===== config.mk =====
export PLATFORM = ihp-sg13g2
export DESIGN_NAME = pwm_duty_sequencer
export DESIGN_NICKNAME = d
export VERILOG_FILES = /design/src/rtl/pwm_duty_sequencer.sv
export SDC_FILE = /design/constraint.sdc
export NUM_CORES = 1
export LEC_CHECK = 0
export BUFFER_PORTS_ARGS = -buffer_cell sg13g2_buf_2
export CORE_UTILIZATION = 53
export CTS_BUF_LIST = sg13g2_buf_8
export DETAILED_ROUTE_END_ITERATION = 6
export GPL_TIMING_DRIVEN = 1
export PLACE_DENSITY = 0.76
export RECOVER_POWER = 100
export SLEW_MARGIN = 20
export SYNTH_ARGS = -nofsm -noshare
export SYNTH_HDL_FRONTEND = slang
export SYNTH_SLANG_ARGS = --single-unit

===== constraint.sdc =====
create_clock -name clk -period 1.2 [get_ports clk]
set_clock_uncertainty 0.2 [all_clocks]
set_input_delay 0.24 -clock clk [delete_from_list [all_inputs] [get_ports clk]]
set_output_delay 0.24 -clock clk [all_outputs]
set_load 0.01 [all_outputs]

===== src/rtl/pwm_duty_sequencer.sv =====
// rtl/pwm_duty_sequencer.sv - PWM period counter with debounced, shadowed duty stepping
// Optional macro BTN_AUTOREPEAT_EN enables auto-repeat while a press is held.
module pwm_duty_sequencer #(
    parameter int WIDTH         = 8,
    parameter int STEP          = 16,
    parameter int DEB_CYCLES    = 1000,
    parameter int INIT_DUTY     = 128,
    parameter int REPEAT_CYCLES = 50000
) (
    input  logic             clk,
    input  logic             rst,
    input  logic             btn_up,
    input  logic             btn_dn,
    output logic             pwm_out,
    output logic             period_end,
    output logic [WIDTH-1:0] duty,
    output logic [WIDTH-1:0] duty_shadow
);

    localparam int             DW     = $clog2(DEB_CYCLES + 1);
    localparam logic [DW-1:0]  DEB_W  = DW'(DEB_CYCLES);
    localparam logic [WIDTH:0] STEP_W = (WIDTH + 1)'(STEP);
    localparam logic [WIDTH:0] MAX_W  = {1'b0, {WIDTH{1'b1}}};

    typedef enum logic [1:0] {IDLE, DEBOUNCE, HOLD} state_t;

    state_t           state, state_n;
    logic [WIDTH-1:0] cnt;
    logic [DW-1:0]    deb_cnt, deb_n;
    logic             dir, dir_n;
    logic [WIDTH-1:0] shadow_n;
    logic [WIDTH:0]   up_sum;
    logic [WIDTH-1:0] step_up, step_dn, stepped;
    logic             sole_up, sole_dn, sole_dir;

    assign period_end = &cnt;
    assign sole_up    = btn_up & ~btn_dn;
    assign sole_dn    = btn_dn & ~btn_up;
    assign sole_dir   = dir ? sole_up : sole_dn;

    // Saturating arithmetic in WIDTH+1 bits so the shadow never wraps.
    assign up_sum  = {1'b0, duty_shadow} + STEP_W;
    assign step_up = (up_sum > MAX_W) ? {WIDTH{1'b1}} : up_sum[WIDTH-1:0];
    assign step_dn = ({1'b0, duty_shadow} < STEP_W) ? '0 : duty_shadow - STEP_W[WIDTH-1:0];
    assign stepped = dir ? step_up : step_dn;

`ifdef BTN_AUTOREPEAT_EN
    localparam int            RW    = $clog2(REPEAT_CYCLES + 1);
    localparam logic [RW-1:0] REP_L = RW'(REPEAT_CYCLES - 1);
    logic [RW-1:0] rep_cnt, rep_n;
`endif

    always_ff @(posedge clk or posedge rst) begin
        if (rst) begin
            cnt         <= '0;
            pwm_out     <= 1'b0;
            duty        <= WIDTH'(INIT_DUTY);
            duty_shadow <= WIDTH'(INIT_DUTY);
            state       <= IDLE;
            deb_cnt     <= '0;
            dir         <= 1'b0;
`ifdef BTN_AUTOREPEAT_EN
            rep_cnt     <= '0;
`endif
        end else begin
            cnt         <= cnt + 1'b1;
            pwm_out     <= (cnt < duty);
            // Commit samples the pre-edge shadow, so a same-edge update waits a period.
            if (period_end)
                duty <= duty_shadow;
            duty_shadow <= shadow_n;
            state       <= state_n;
            deb_cnt     <= deb_n;
            dir         <= dir_n;
`ifdef BTN_AUTOREPEAT_EN
            rep_cnt     <= rep_n;
`endif
        end
    end

    always_comb begin
        state_n  = state;
        deb_n    = deb_cnt;
        dir_n    = dir;
        shadow_n = duty_shadow;
`ifdef BTN_AUTOREPEAT_EN
        rep_n    = rep_cnt;
`endif
        case (state)
            IDLE: begin
                if (sole_up | sole_dn) begin
                    state_n = DEBOUNCE;
                    dir_n   = sole_up;
                    deb_n   = DW'(1);
                end
            end
            DEBOUNCE: begin
                if (sole_dir) begin
                    if (deb_cnt == DEB_W) begin
                        shadow_n = stepped;
                        state_n  = HOLD;
                        deb_n    = '0;
`ifdef BTN_AUTOREPEAT_EN
                        rep_n    = '0;
`endif
                    end else begin
                        deb_n = deb_cnt + 1'b1;
                    end
                end else begin
                    state_n = IDLE;
                    deb_n   = '0;
                end
            end
            HOLD: begin
                if (!(btn_up | btn_dn)) begin
                    state_n = IDLE;
`ifdef BTN_AUTOREPEAT_EN
                    rep_n   = '0;
                end else if (sole_dir) begin
                    if (rep_cnt == REP_L) begin
                        shadow_n = stepped;
                        rep_n    = '0;
                    end else begin
                        rep_n = rep_cnt + 1'b1;
                    end
                end else begin
                    rep_n = '0;
`endif
                end
            end
            default: begin
                state_n = IDLE;
                deb_n   = '0;
            end
        endcase
    end

endmodule


---- Word level (Yosys, flattened, before mapping) ----
Cells that the tools add are included.
operators by class
  add/subtract/negate cells ............... 4
  $lt $le $gt $ge ......................... 3
  eq/ne operators ......................... 6
  muxes and demuxes ....................... 13
  bitwise gates (word level) .............. 7
  reduce and logical (&&, ||, !) cells .... 6
operators with widths
  kind                   count
  $mux 10                3
  $pmux 10 s3            1
  $mux 8                 3
  $add 10x1->10 const B  1
  $eq 10x10->1 const B   1
  $add 8x5->9 const B    1
  $gt 9x8->1 const B     1
  $add 8x1->8 const B    1
  $lt 8x5->1 const B     1
  $lt 8x8->1             1
  $mux 2                 4
  $reduce_and 8->1       1
  $sub 8x5->8 const B    1
  $pmux 2 s3             1
  $reduce_and 3->1       2
  $ne 2x2->1 const B     2
  $reduce_and 2->1       2
  $ne 3x3->1 const B     1
  $not 1->1              3
  $and 1x1->1            2
  $eq 2x1->1 const B     1
  $eq 2x2->1 const B     1
  $logic_not 2->1        1
  $or 1x1->1             2
  $mux 1                 1
storage, ports and cells
  register bits ........................... 38
  bits of input ports ..................... 4
  output and inout port bits .............. 18
  word-level logic and storage cells ...... 46

---- Logic depth before layout (Yosys ltp) ----
Gate-level depths: netlist of run 1.
  depth in word-level cells ............... 5
  depth in mapped cells ................... 6
  mapped depth without buffers ............ 5

---- Least setup slack after synthesis of run 1 ----
OpenSTA, ideal clock, no wires.
  path kind ............................... in2reg
  from .................................... in btn_dn
  to ...................................... reg duty_shadow[5]
  library setup time ...................... 0.135 ns
  data arrival time ....................... 0.978 ns
  slack ................................... -0.114 ns
  stages .................................. 6
  cells stage by stage .................... buf_4 nor2b_1 mux2_1 nand3_1 a221oi_1 nand4_1
on the way
  word-level cells in the longest chain between the ends .. 4
  elaborated cells between the ends (all ways) .. 5
  those cells by class .................... mux: 1; bitwise: 3; reduce/logical: 1
ends and longest elaborated chain
  element                                RTL line  source
  start, declared                        13        input logic btn_dn,
  $not 1->1                              37        assign sole_up = btn_up & ~btn_dn;
  $and 1x1->1                            37
  $mux 1 (*)                             39        assign sole_dir = dir ? sole_up : sole_dn;
  $reduce_and 3->1 (no source line) (*)  -
  end signal, assigned                   58        duty_shadow <= WIDTH'(INIT_DUTY);
  end signal, assigned                   71        duty_shadow <= shadow_n;
  end, declared                          17        output logic [WIDTH-1:0] duty_shadow
Mark *: on every way between the ends. The rest lies on a longest branch, timed or not.
A chain may end at the register's enable or synchronous reset.

---- Worst setup path after layout of run 1 ----
  from .................................... reg deb_cnt[8]
  to ...................................... reg duty_shadow[7]
on the way
  word-level cells in the longest chain between the ends .. 2
ends and longest elaborated chain
  element                            RTL line  source
  start, declared                    29        logic [DW-1:0] deb_cnt, deb_n;
  start signal, assigned             73        deb_cnt <= deb_n;
  $eq 10x10->1                       99        if (deb_cnt == DEB_W) begin
  $reduce_and 3->1 (no source line)  -
Every way passes these cells.

==> out/results.txt, run 1 <==
I/O pins: 22
Cell taking the most area after synthesis: dfrbpq_1
CP max FO: 3
Net Count, Synth: 200
Num tapcells: 0
Avg Vias per Cell: 6.11
Core Box Area: 5810 µm²
DRT iter0 DRCs: 142
Clock latency on the worst-skew pair: 0.17 ns
DP HPWL: 4520 µm
Post-route DRC: 0
Die Area: 12,600 µm²
Xor/xnor share of the synthesized area: 6.46%
Initial core utilization: 54.2%
Routed vias: 1,723
Clock buffer depth: 2
Peak supply drop: 0.00479 V
Status: complete, but fails checks
Synth area leaders: dfrbpq_1 50%, o21ai_1 5.8%, xnor2_1 4.6%
Worst relative slew slack: 90.2%
Register area: 1580 µm²
Setup TNS: -1.65 ns
Buffers on Ports: 21
Row cnt: 20
Power Dens Cells: 726 nW/µm²
Multi-input gate area: 1450 µm²
Gpl congestion: 0.482
Leakage: 0.134 µW
Slowest stage delay, CP: 0.19 ns
Synthesis Warnings: 1
# placed instances: 258
Library cells used by synthesis: 29
Unrepaired setup endpoints after global routing: yes
Post-Syn Instances: 196
Largest family of logic cells by synthesized area: simple AND/OR/NAND/NOR gates
CP bufs+invs: 2
Total power: 2950 µW
Multiplexer share of the synthesized area: 1.15%
Max_cap viols: 0
Clock tree from TritonCTS: built
Clock sinks: 32
CP required: 1.03 ns
Sequential area share after synthesis: 49.8%
Pins over their slew limit: 0
GRT Overall Usage: 7.34%
Final Hold Vio Count: 0
Final #Nets: 282
CTS Buf Count: 9
Number of buffers added to fix hold violations after cts: 0
Post-Layout Cell Count: 282
Synth top area share: 49.8%
Post-Syn Area: 3150 µm²
Crit-path cells: nand4_1, buf_2, or4_1, buf_1, nor4_2, nand3_1, a22oi_1
Final setup viols: 20
Die Wd: 112 µm
Critical Path Source Type: flop
Root buffer selected by CTS: buf_8
Post-synthesis simple-gate area fraction: 23.4%
Period minus WS final: 1.35 ns
Initial antenna violation count: 0
Post-route core utilization: 69.8%
Predominant post-synthesis flop cell: dfrbpq_1
Share of cells above drive strength 1: 19.1%
FILL cells: 277
Worst path top cell family by delay: simple AND/OR/NAND/NOR gates
Tightest Pin Transition: 0.246 ns
Cell with the largest stage delay on the worst path: dfrbpq_2
CP arrival: 1.18 ns
Crit share post-route: 112%
Mean post-synth cell area: 16.1 µm²
Worst min path class: flop to flop
Vias in the first global route: 1,639
Critical path class: flop to flop
Worst-path clk slew: 0.03 ns
Max H-tree Level: 3
Antenna viol nets, final: 0
CP endpoint kind: flop
Most frequent cell after synthesis: dfrbpq_1
First-pass GRT wire length: 10,200 µm
Overflow after GRT: 0
Antenna cell count: 0
Area grow syn2layout: 28.8%
Failing checks: negative setup slack
Final setup margin: -0.149 ns
Pin count of the biggest net entering global routing: 9
Register bit total from synthesis: 32
Routed WL: 6530 µm
Synth cell count leaders: 32 x dfrbpq_1, 20 x o21ai_1, 18 x nand2_1, 17 x inv_1, 14 x nor2_1
Area post-placement: 3650 µm²
DR pass1 iterations: 4
Pins over their fanout limit: 0
Compound-Gate Fraction of Synth Area: 12.7%
Max Freq: 0.742 GHz
Drt wl/cell: 23.2 µm
Die span in y: 112 µm
Design area: 4060 µm²
[power breakdown]
part	internal [µW]	switching [µW]	total (µW)
sequential	1520	38.7	1550
clock	565	333	898
combinational	183	310	493
[layout make-up]
| class | instances | share of cell area, % |
|---|---|---|
| Timing Repair Buffer | 83 | 17.0 |
| Inverter | 17 | 2.33 |
| Clock buffer | 9 | 5.23 |
| Sequential cell | 32 | 39.0 |
| Multi-Input combinational cell | 135 | 35.7 |
| Clock inverter | 6 | 0.805 |
[sequential cells by signal, summed over array words and instances, names as in the netlist]
signal       count
dir              1
pwm_out          1
state            2
duty_shadow      5
duty             5
deb_cnt         10
cnt              8
[worst min-delay path: cells and delay by family, from the launching register on]
| family | cells | cell delay [ns] |
|---|---|---|
| flops | 1 | 0.19 |
| compound gates | 1 | 0.04 |
| simple gates | 1 | 0.03 |
[cells in the final DEF (no fill, tap or decap), drive strengths merged]
cell type  instances
buf               92
dfrbpq            32
inv               23
o21ai             20
nand2             18
nor2              15
nand3             12
nor3              12
xnor2             10
a21oi              7
nand4              6
a221oi             5
nor4               5
a22oi              4
nand2b             4
xor2               4
a21o               3
nor2b              3
mux2               2
and2               2
or2                1
or4                1
and4               1
[path summary, 6_finish.rpt]
check	from	to	slack, ns	depth (start not counted)
max in group asynchronous	rst	deb_cnt[1]	0.26	3
min reg2reg	duty[7]	duty[7]	0.1	2
min in group asynchronous	rst	cnt[4]	0.23	2
max reg2reg	deb_cnt[8]	duty_shadow[7]	-0.15	7
max	deb_cnt[8]	duty_shadow[7]	-0.15	7
min	duty[7]	duty[7]	0.1	2
[logic make-up (layout without fill, tap and decap cells)]
logic type,after synthesis,in the layout
AND/OR/NAND/NOR,80,80
AO/OA/AOI/OAI,39,39
flip-flops,32,32
buffers and inverters,29,115
XOR/XNOR,14,14
multiplexers,2,2
[per-stage QoR]
stage	setup slack, ns	hold WS, ns
5_1_grt	-0.226	0.113
6_report	-0.149	0.0950
3_3_place_gp	-0.147	0.0804
2_1_floorplan	-0.0537	0.0516
3_5_place_dp	-0.237	0.0906
4_1_cts	-0.148	0.0978
[repair_timing]
item,4_1_cts,5_1_grt
setup buffers,8,5
resized for setup,9,22
pin swaps,15,15
endpoints found under the setup margin,20,25
[routing by layer]
metal	wire length (µm)	global-route usage [%]
Metal3	2570	10.5
Metal2	3620	19.8
Metal4	346	0.231
Metal5	0	0
No activity file was read; power rests on OpenSTA's default activity.
==> run 2, diff against run 1 <==
--- a/config.mk
+++ b/config.mk
@@ -10,8 +10,9 @@
 export CTS_BUF_LIST = sg13g2_buf_8
 export DETAILED_ROUTE_END_ITERATION = 6
 export GPL_TIMING_DRIVEN = 1
-export PLACE_DENSITY = 0.76
+export PLACE_DENSITY = 0.79
 export RECOVER_POWER = 100
+export SETUP_SLACK_MARGIN = 0.2
 export SLEW_MARGIN = 20
 export SYNTH_ARGS = -nofsm -noshare
 export SYNTH_HDL_FRONTEND = slang
==> run 2 against run 1 <==
The flow still finishes with violations (negative setup slack). Global-route usage decreased by 0.57 points. Via count down 4.2%. Fmax is 0.87% lower. Register-to-register slack barely moved. Sequential share of layout area decreased by 0.51 points. Count of clock-buffer cells in the layout stayed put. Non-clock buffer count rose by 3. Largest power group unchanged. Power is 0.63% higher. Core utilization up 1.0 points. Routed wire length decreased by 13%.
==> out/results.txt, run 2 (same netlist as run 1, synthesis figures left out) <==
Initial antenna violation count: 0 (unchanged)
Clock latency on the worst-skew pair: 0.17 ns (about the same)
DP HPWL: 4020 µm (-11%)
Num tapcells: 0 (unchanged)
Hold Path Depth: 1 (-1)
Critical path class: flop to flop
Crit share post-route: 113% (+0.98 points)
Max_cap viols: 0 (unchanged)
Routed WL: 5670 µm (-13%)
Die span in y: 112 µm (unchanged)
CP max FO: 5 (+2)
Clock tree from TritonCTS: built
Buffers on Ports: 21 (unchanged)
DRT iter0 DRCs: 51 (-64%)
FILL cells: 280 (+1.1%)
CP endpoint kind: flop
Post-route DRC: 0 (unchanged)
Antenna viol nets, final: 0 (unchanged)
Failing checks: negative setup slack
Die Area: 12,600 µm² (unchanged)
Power Dens Cells: 721 nW/µm² (-0.79%)
Period minus WS final: 1.36 ns (+0.0118 ns)
Root buffer selected by CTS: buf_8
Area grow syn2layout: 30.7%
GRT Overall Usage: 6.77% (-0.57 points)
Final Hold Vio Count: 0 (unchanged)
CTS Buf Count: 9 (unchanged)
Share of cells above drive strength 1: 24.6% (+5.4 points)
Antenna cell count: 0 (unchanged)
Metal4 routed WL: 176 µm (-49%)
Largest Register: deb_cnt
Final setup margin: -0.160 ns (-0.0118 ns)
WL Metal2: 3130 µm (-13%)
Tightest Pin Transition: 0.237 ns (-0.00864 ns)
Max FFs per register: 10 (unchanged)
Pins over their slew limit: 0 (unchanged)
Initial core utilization: 54.2% (unchanged)
Max H-tree Level: 3 (unchanged)
Vias in the first global route: 1,569 (-4.3%)
Leakage: 0.132 µW (-1.3%)
Clock buffer depth: 2 (unchanged)
Routed vias: 1,651 (-4.2%)
Unrepaired setup endpoints after global routing: yes
Worst r2r path cells: 7 (unchanged)
Peak supply drop: 0.00959 V (+100%)
Worst relative slew slack: 90.5% (+0.34 points)
CP required: 1.05 ns (+0.02 ns)
Core Box Area: 5810 µm² (unchanged)
I/O pins: 22 (unchanged)
Worst reg2reg setup slack: -0.16 ns (about the same)
Commonest non-fill, non-tap cell in the layout: buf_1
CP arrival: 1.21 ns (+0.03 ns)
Worst-path clk slew: 0.02 ns (about the same)
Largest regs: deb_cnt: 10 flops, cnt: 8 flops
Final setup viols: 20 (unchanged)
DR WL Metal3: 2360 µm (-8.2%)
Pin count of the biggest net entering global routing: 9 (unchanged)
DR pass1 iterations: 4 (unchanged)
Max Freq: 0.735 GHz (-0.87%)
Pins over their fanout limit: 0 (unchanged)
Drt wl/cell: 19.9 µm (-14%)
Avg Vias per Cell: 5.79 (-5.2%)
Most frequent cells in the layout: 58 x buf_1, 24 x dfrbpq_1, 22 x buf_2
Status: complete, but fails checks
Die Wd: 112 µm (unchanged)
Final #Nets: 285 (+1.1%)
Worst min path class: flop to flop
Critical Path Source Type: flop
Overflow after GRT: 0 (unchanged)
Clock sinks: 32 (unchanged)
First-pass GRT wire length: 9320 µm (-9.0%)
Row cnt: 20 (unchanged)
Gpl congestion: 0.463 (-4.1%)
Post-route core utilization: 70.8% (+1.0 points)
Total power: 2960 µW (+0.63%)
==> run 2: changes by cell type in the layout (fill, tap and decap cells not counted), moves of 2 or more <==
cell and delta:
buf_4 +2, buf_2 +10, buf_1 -9, inv_1 -3, nand2_2 +2, inv_2 +2
nand2_1 -2
==> run 2: path summary, 6_finish.rpt <==
| check | to | start |
|---|---|---|
| min reg2reg | cnt[4] | cnt[4] |
| max reg2reg | deb_cnt[8] | deb_cnt[8] |
| min | cnt[4] | cnt[4] |
| max in group asynchronous | duty[7] | rst |
| min in group asynchronous | cnt[7] | rst |
| max | deb_cnt[8] | deb_cnt[8] |
==> run 2: layout make-up <==
cell class	instances	area, µm²	share of cell area [%]
Multi-Input combinational cell	135	1440	35.0
Clock inverter	6	32.7	0.794
Inverter	17	103	2.51
Timing Repair Buffer	86	744	18.1
Sequential cell	32	1580	38.5
Clock buffer	9	212	5.16
==> run 2: per-layer routing <==
metal	track usage [%]	up-vias	share of wire, %
Metal1	-	876	-
Metal2	18.4	738	55
Metal3	9.75	37	42
Metal4	0	0	3.1
Metal5	0	-	0
==> run 2: per-stage QoR <==
stage | instances | setup WS (ns) | area (µm²) | TNS (ns) | hold WS, ns
CTS | 277 | -0.151 | 4000 | -1.81 | 0.105
floorplan | 196 | -0.0537 | 3220 | -0.267 | 0.0516
global route | 285 | -0.229 | 4110 | -3.59 | 0.118
detailed placement | 255 | -0.175 | 3630 | -2.56 | 0.0964
finish | 285 | -0.160 | 4110 | -2.22 | 0.102
global placement | 255 | -0.166 | 3630 | -2.14 | 0.0867
==> run 2: what timing repair did <==
action                                  CTS  global route
pin swaps                                18             7
setup buffers                             7             8
gates resized for setup                  20            22
hold buffers                              0             0
endpoints found under the setup margin   29            40
hold endpoints to repair                  0             0
==> run 2: report_power, final <==
part           switching [µW]  internal (µW)
logic                     306            225
registers                39.0           1520
clock network             311            564
==> run 2: worst max-delay path: stages, from the launching register on <==
cell      delay (ns)
dfrbpq_1        0.18
nand4_1         0.12
buf_2           0.11
or4_1           0.20
buf_2           0.10
nand3_1         0.10
and2_2          0.18
nor2_1          0.05
==> run 3, diff against run 2 <==
--- a/config.mk
+++ b/config.mk
@@ -6,6 +6,7 @@
 export NUM_CORES = 1
 export LEC_CHECK = 0
 export BUFFER_PORTS_ARGS = -buffer_cell sg13g2_buf_2
+export CORE_MARGIN = 22
 export CORE_UTILIZATION = 53
 export CTS_BUF_LIST = sg13g2_buf_8
 export DETAILED_ROUTE_END_ITERATION = 6
==> run 3 against run 2 <==
Combinational power grew 2%. Largest power group unchanged. Worst hold slack worse by 0.0015 ns. Cell area rose by 4.3%. Core utilization increased by 3.1 points. Worst setup slack lost 0.047 ns. The flow still finishes with violations (negative setup slack). Highest routed layer unchanged. Routed wire length rose by 12%. Power rose by 1.2%. Fmax fell by 3.3%. Cell count is 3.9% higher.
==> out/results.txt, run 3 (same netlist as run 1, synthesis figures left out) <==
Status: complete, but fails checks
Failing checks: negative setup slack
Post-Layout Cell Count: 296 (+3.9%)
Crit share post-route: 117% (+3.9 points)
First-pass GRT wire length: 10,300 µm (+10%)
Pin count of the biggest net entering global routing: 9 (unchanged)
Routed WL: 6330 µm (+12%)
Period minus WS final: 1.41 ns (+0.0466 ns)
Share of cells above drive strength 1: 24.3% (-0.24 points)
Number of buffers added to fix hold violations after cts: 0 (unchanged)
Max_cap viols: 0 (unchanged)
Crit-path cells: nand4_1, nor3_2, nand3_1, buf_2, inv_4, buf_8
Die Wd: 121 µm (+8.0%)
Max FFs per register: 10 (unchanged)
Clock tree from TritonCTS: built
Worst relative slew slack: 90.1% (-0.46 points)
Most frequent cells in the layout: 70 x buf_1, 23 x dfrbpq_1, 20 x inv_1, 20 x o21ai_1, 17 x buf_2
Core Box Area: 5810 µm² (unchanged)
Final Hold Vio Count: 0 (unchanged)
Final setup margin: -0.207 ns (-0.0466 ns)
Clock buffer depth: 2 (unchanged)
Unrepaired setup endpoints after global routing: yes
Die span in y: 121 µm (+8.0%)
Post-place setup slack: -0.185 ns (-0.00934 ns)
Avg Vias per Cell: 5.73 (-1.0%)
CP required: 0.76 ns (-0.29 ns)
Antenna cell count: 0 (unchanged)
Cell with the largest stage delay on the worst path: dfrbpq_2
Peak supply drop: 0.00481 V (-50%)
Sw Pwr: 692 µW (+5.5%)
Pins over their fanout limit: 0 (unchanged)
Initial core utilization: 54.2% (unchanged)
CTS Buf Count: 9 (unchanged)
Combinational group share of total power: 18.0% (about the same)
I/O pins: 22 (unchanged)
Buffers on Ports: 21 (unchanged)
Total power: 3000 µW (+1.2%)
Overflow after GRT: 0 (unchanged)
Clock latency on the worst-skew pair: 0.17 ns (about the same)
Gpl congestion: 0.525 (+13%)
Critical Path Source Type: flop
Num tapcells: 0 (unchanged)
DP HPWL: 4320 µm (+7.5%)
Sw frac: 23.0% (+0.93 points)
Routed vias: 1,697 (+2.8%)
Clk network pwr share: 29.9% (+0.4 points)
FILL cells: 278 (-0.71%)
CP max FO: 2 (-3)
Antenna viol nets, final: 0 (unchanged)
Pins over their slew limit: 0 (unchanged)
Initial antenna violation count: 0 (unchanged)
Max H-tree Level: 3 (unchanged)
DR pass1 iterations: 4 (unchanged)
Root buffer selected by CTS: buf_8
Largest regs: deb_cnt: 10 flops, cnt: 8 flops
Seq pwr share: 52.1% (-0.5 points)
CP endpoint kind: primary output
Hold Slack: 0.100 ns (-0.00153 ns)
Largest Register: deb_cnt
Slowest stage delay, CP: 0.19 ns (about the same)
GRT Overall Usage: 6.44% (-0.33 points)
Row cnt: 20 (unchanged)
CP arrival: 0.97 ns (-0.24 ns)
Critical path class: flop to primary output
# placed instances: 256 (+0.39%)
Tightest Pin Transition: 0.249 ns (+0.0115 ns)
Area grow syn2layout: 36.3%
Commonest non-fill, non-tap cell in the layout: buf_1
Post-route DRC: 0 (unchanged)
Die Area: 14,700 µm² (+17%)
Final setup viols: 21 (+5.0%)
Clock sinks: 32 (unchanged)
DRT iter0 DRCs: 95 (+86%)
Int Pwr: 2310 µW (about the same)
Final #Nets: 295 (+3.5%)
Power Dens Cells: 699 nW/µm² (-3.0%)
Worst-path clk slew: 0.03 ns (about the same)
Max Freq: 0.711 GHz (-3.3%)
Drt wl/cell: 21.4 µm (+7.5%)
Worst min path class: flop to flop
Vias in the first global route: 1,647 (+5.0%)
Leakage: 0.121 µW (-8.6%)
## run 3: cell count changes in the layout (fill, tap and decap cells not counted), moves of 2 or more
cell	previous run	this run
nor2_2	5	7
nor2_1	10	8
buf_1	58	70
buf_16	0	2
buf_2	22	17
## run 3: area by class of cell
type	instances	area (µm²)	area share [%]
Inverter	17	107	2.49
Clock buffer	9	212	4.95
Multi-Input combinational cell	135	1450	33.8
Timing Repair Buffer	96	900	21.0
Sequential cell	32	1580	36.9
Clock inverter	7	38.1	0.888
## run 3: worst paths after layout
path / cells after the start / slack, ns / endpoint / start
setup / recovery: 6 / -0.21 / period_end / cnt[3]
hold / removal: 1 / 0.10 / cnt[4] / cnt[4]
setup reg to reg: 8 / -0.16 / duty[3] / cnt[3]
hold reg to reg: 1 / 0.10 / cnt[4] / cnt[4]
max in group asynchronous: 3 / 0.29 / deb_cnt[8] / rst
min in group asynchronous: 2 / 0.20 / duty[4] / rst
## run 3: per-layer routing
layer   vias to the layer above  global-route usage, %  part of all wire, %  routed length (µm)
Metal1                      899                      -                    -                   -
Metal2                      741                   18.4                   56                3570
Metal3                       57                   8.37                   38                2430
Metal4                        0                  0.435                  5.1                 321
Metal5                        -                      0                    0                   0
## run 3: stage by stage
step           util (%)  area (µm²)  setup TNS [ns]
5_1_grt            73.9        4290           -4.19
3_3_place_gp       62.8        3650           -1.99
6_report           73.9        4290           -2.64
2_1_floorplan         -        3220          -0.267
4_1_cts            72.5        4210           -1.71
3_5_place_dp       62.8        3650           -2.45
## run 3: power by group through the flow
stage               Combinational, µW  Clock [µW]  Sequential (µW)
floorplan                         275           0             1560
global placement                  418           0             1560
detailed placement                432           0             1560
CTS                               510         909             1560
global route                      594         950             1570
finish                            540         898             1560
## run 3: critical path, delay by kind of cell (launching register included)
| kind | cells | cell delay, ns |
|---|---|---|
| and+or+nand+nor | 3 | 0.42 |
| DFF | 1 | 0.19 |
| buffers and inverters | 3 | 0.20 |
## run 3: timing repair
item | CTS | global route
setup buffers | 16 | 8
resized for setup | 35 | 14
pin swaps | 24 | 10
cloned | 0 | 0
setup endpoints to repair | 27 | 36
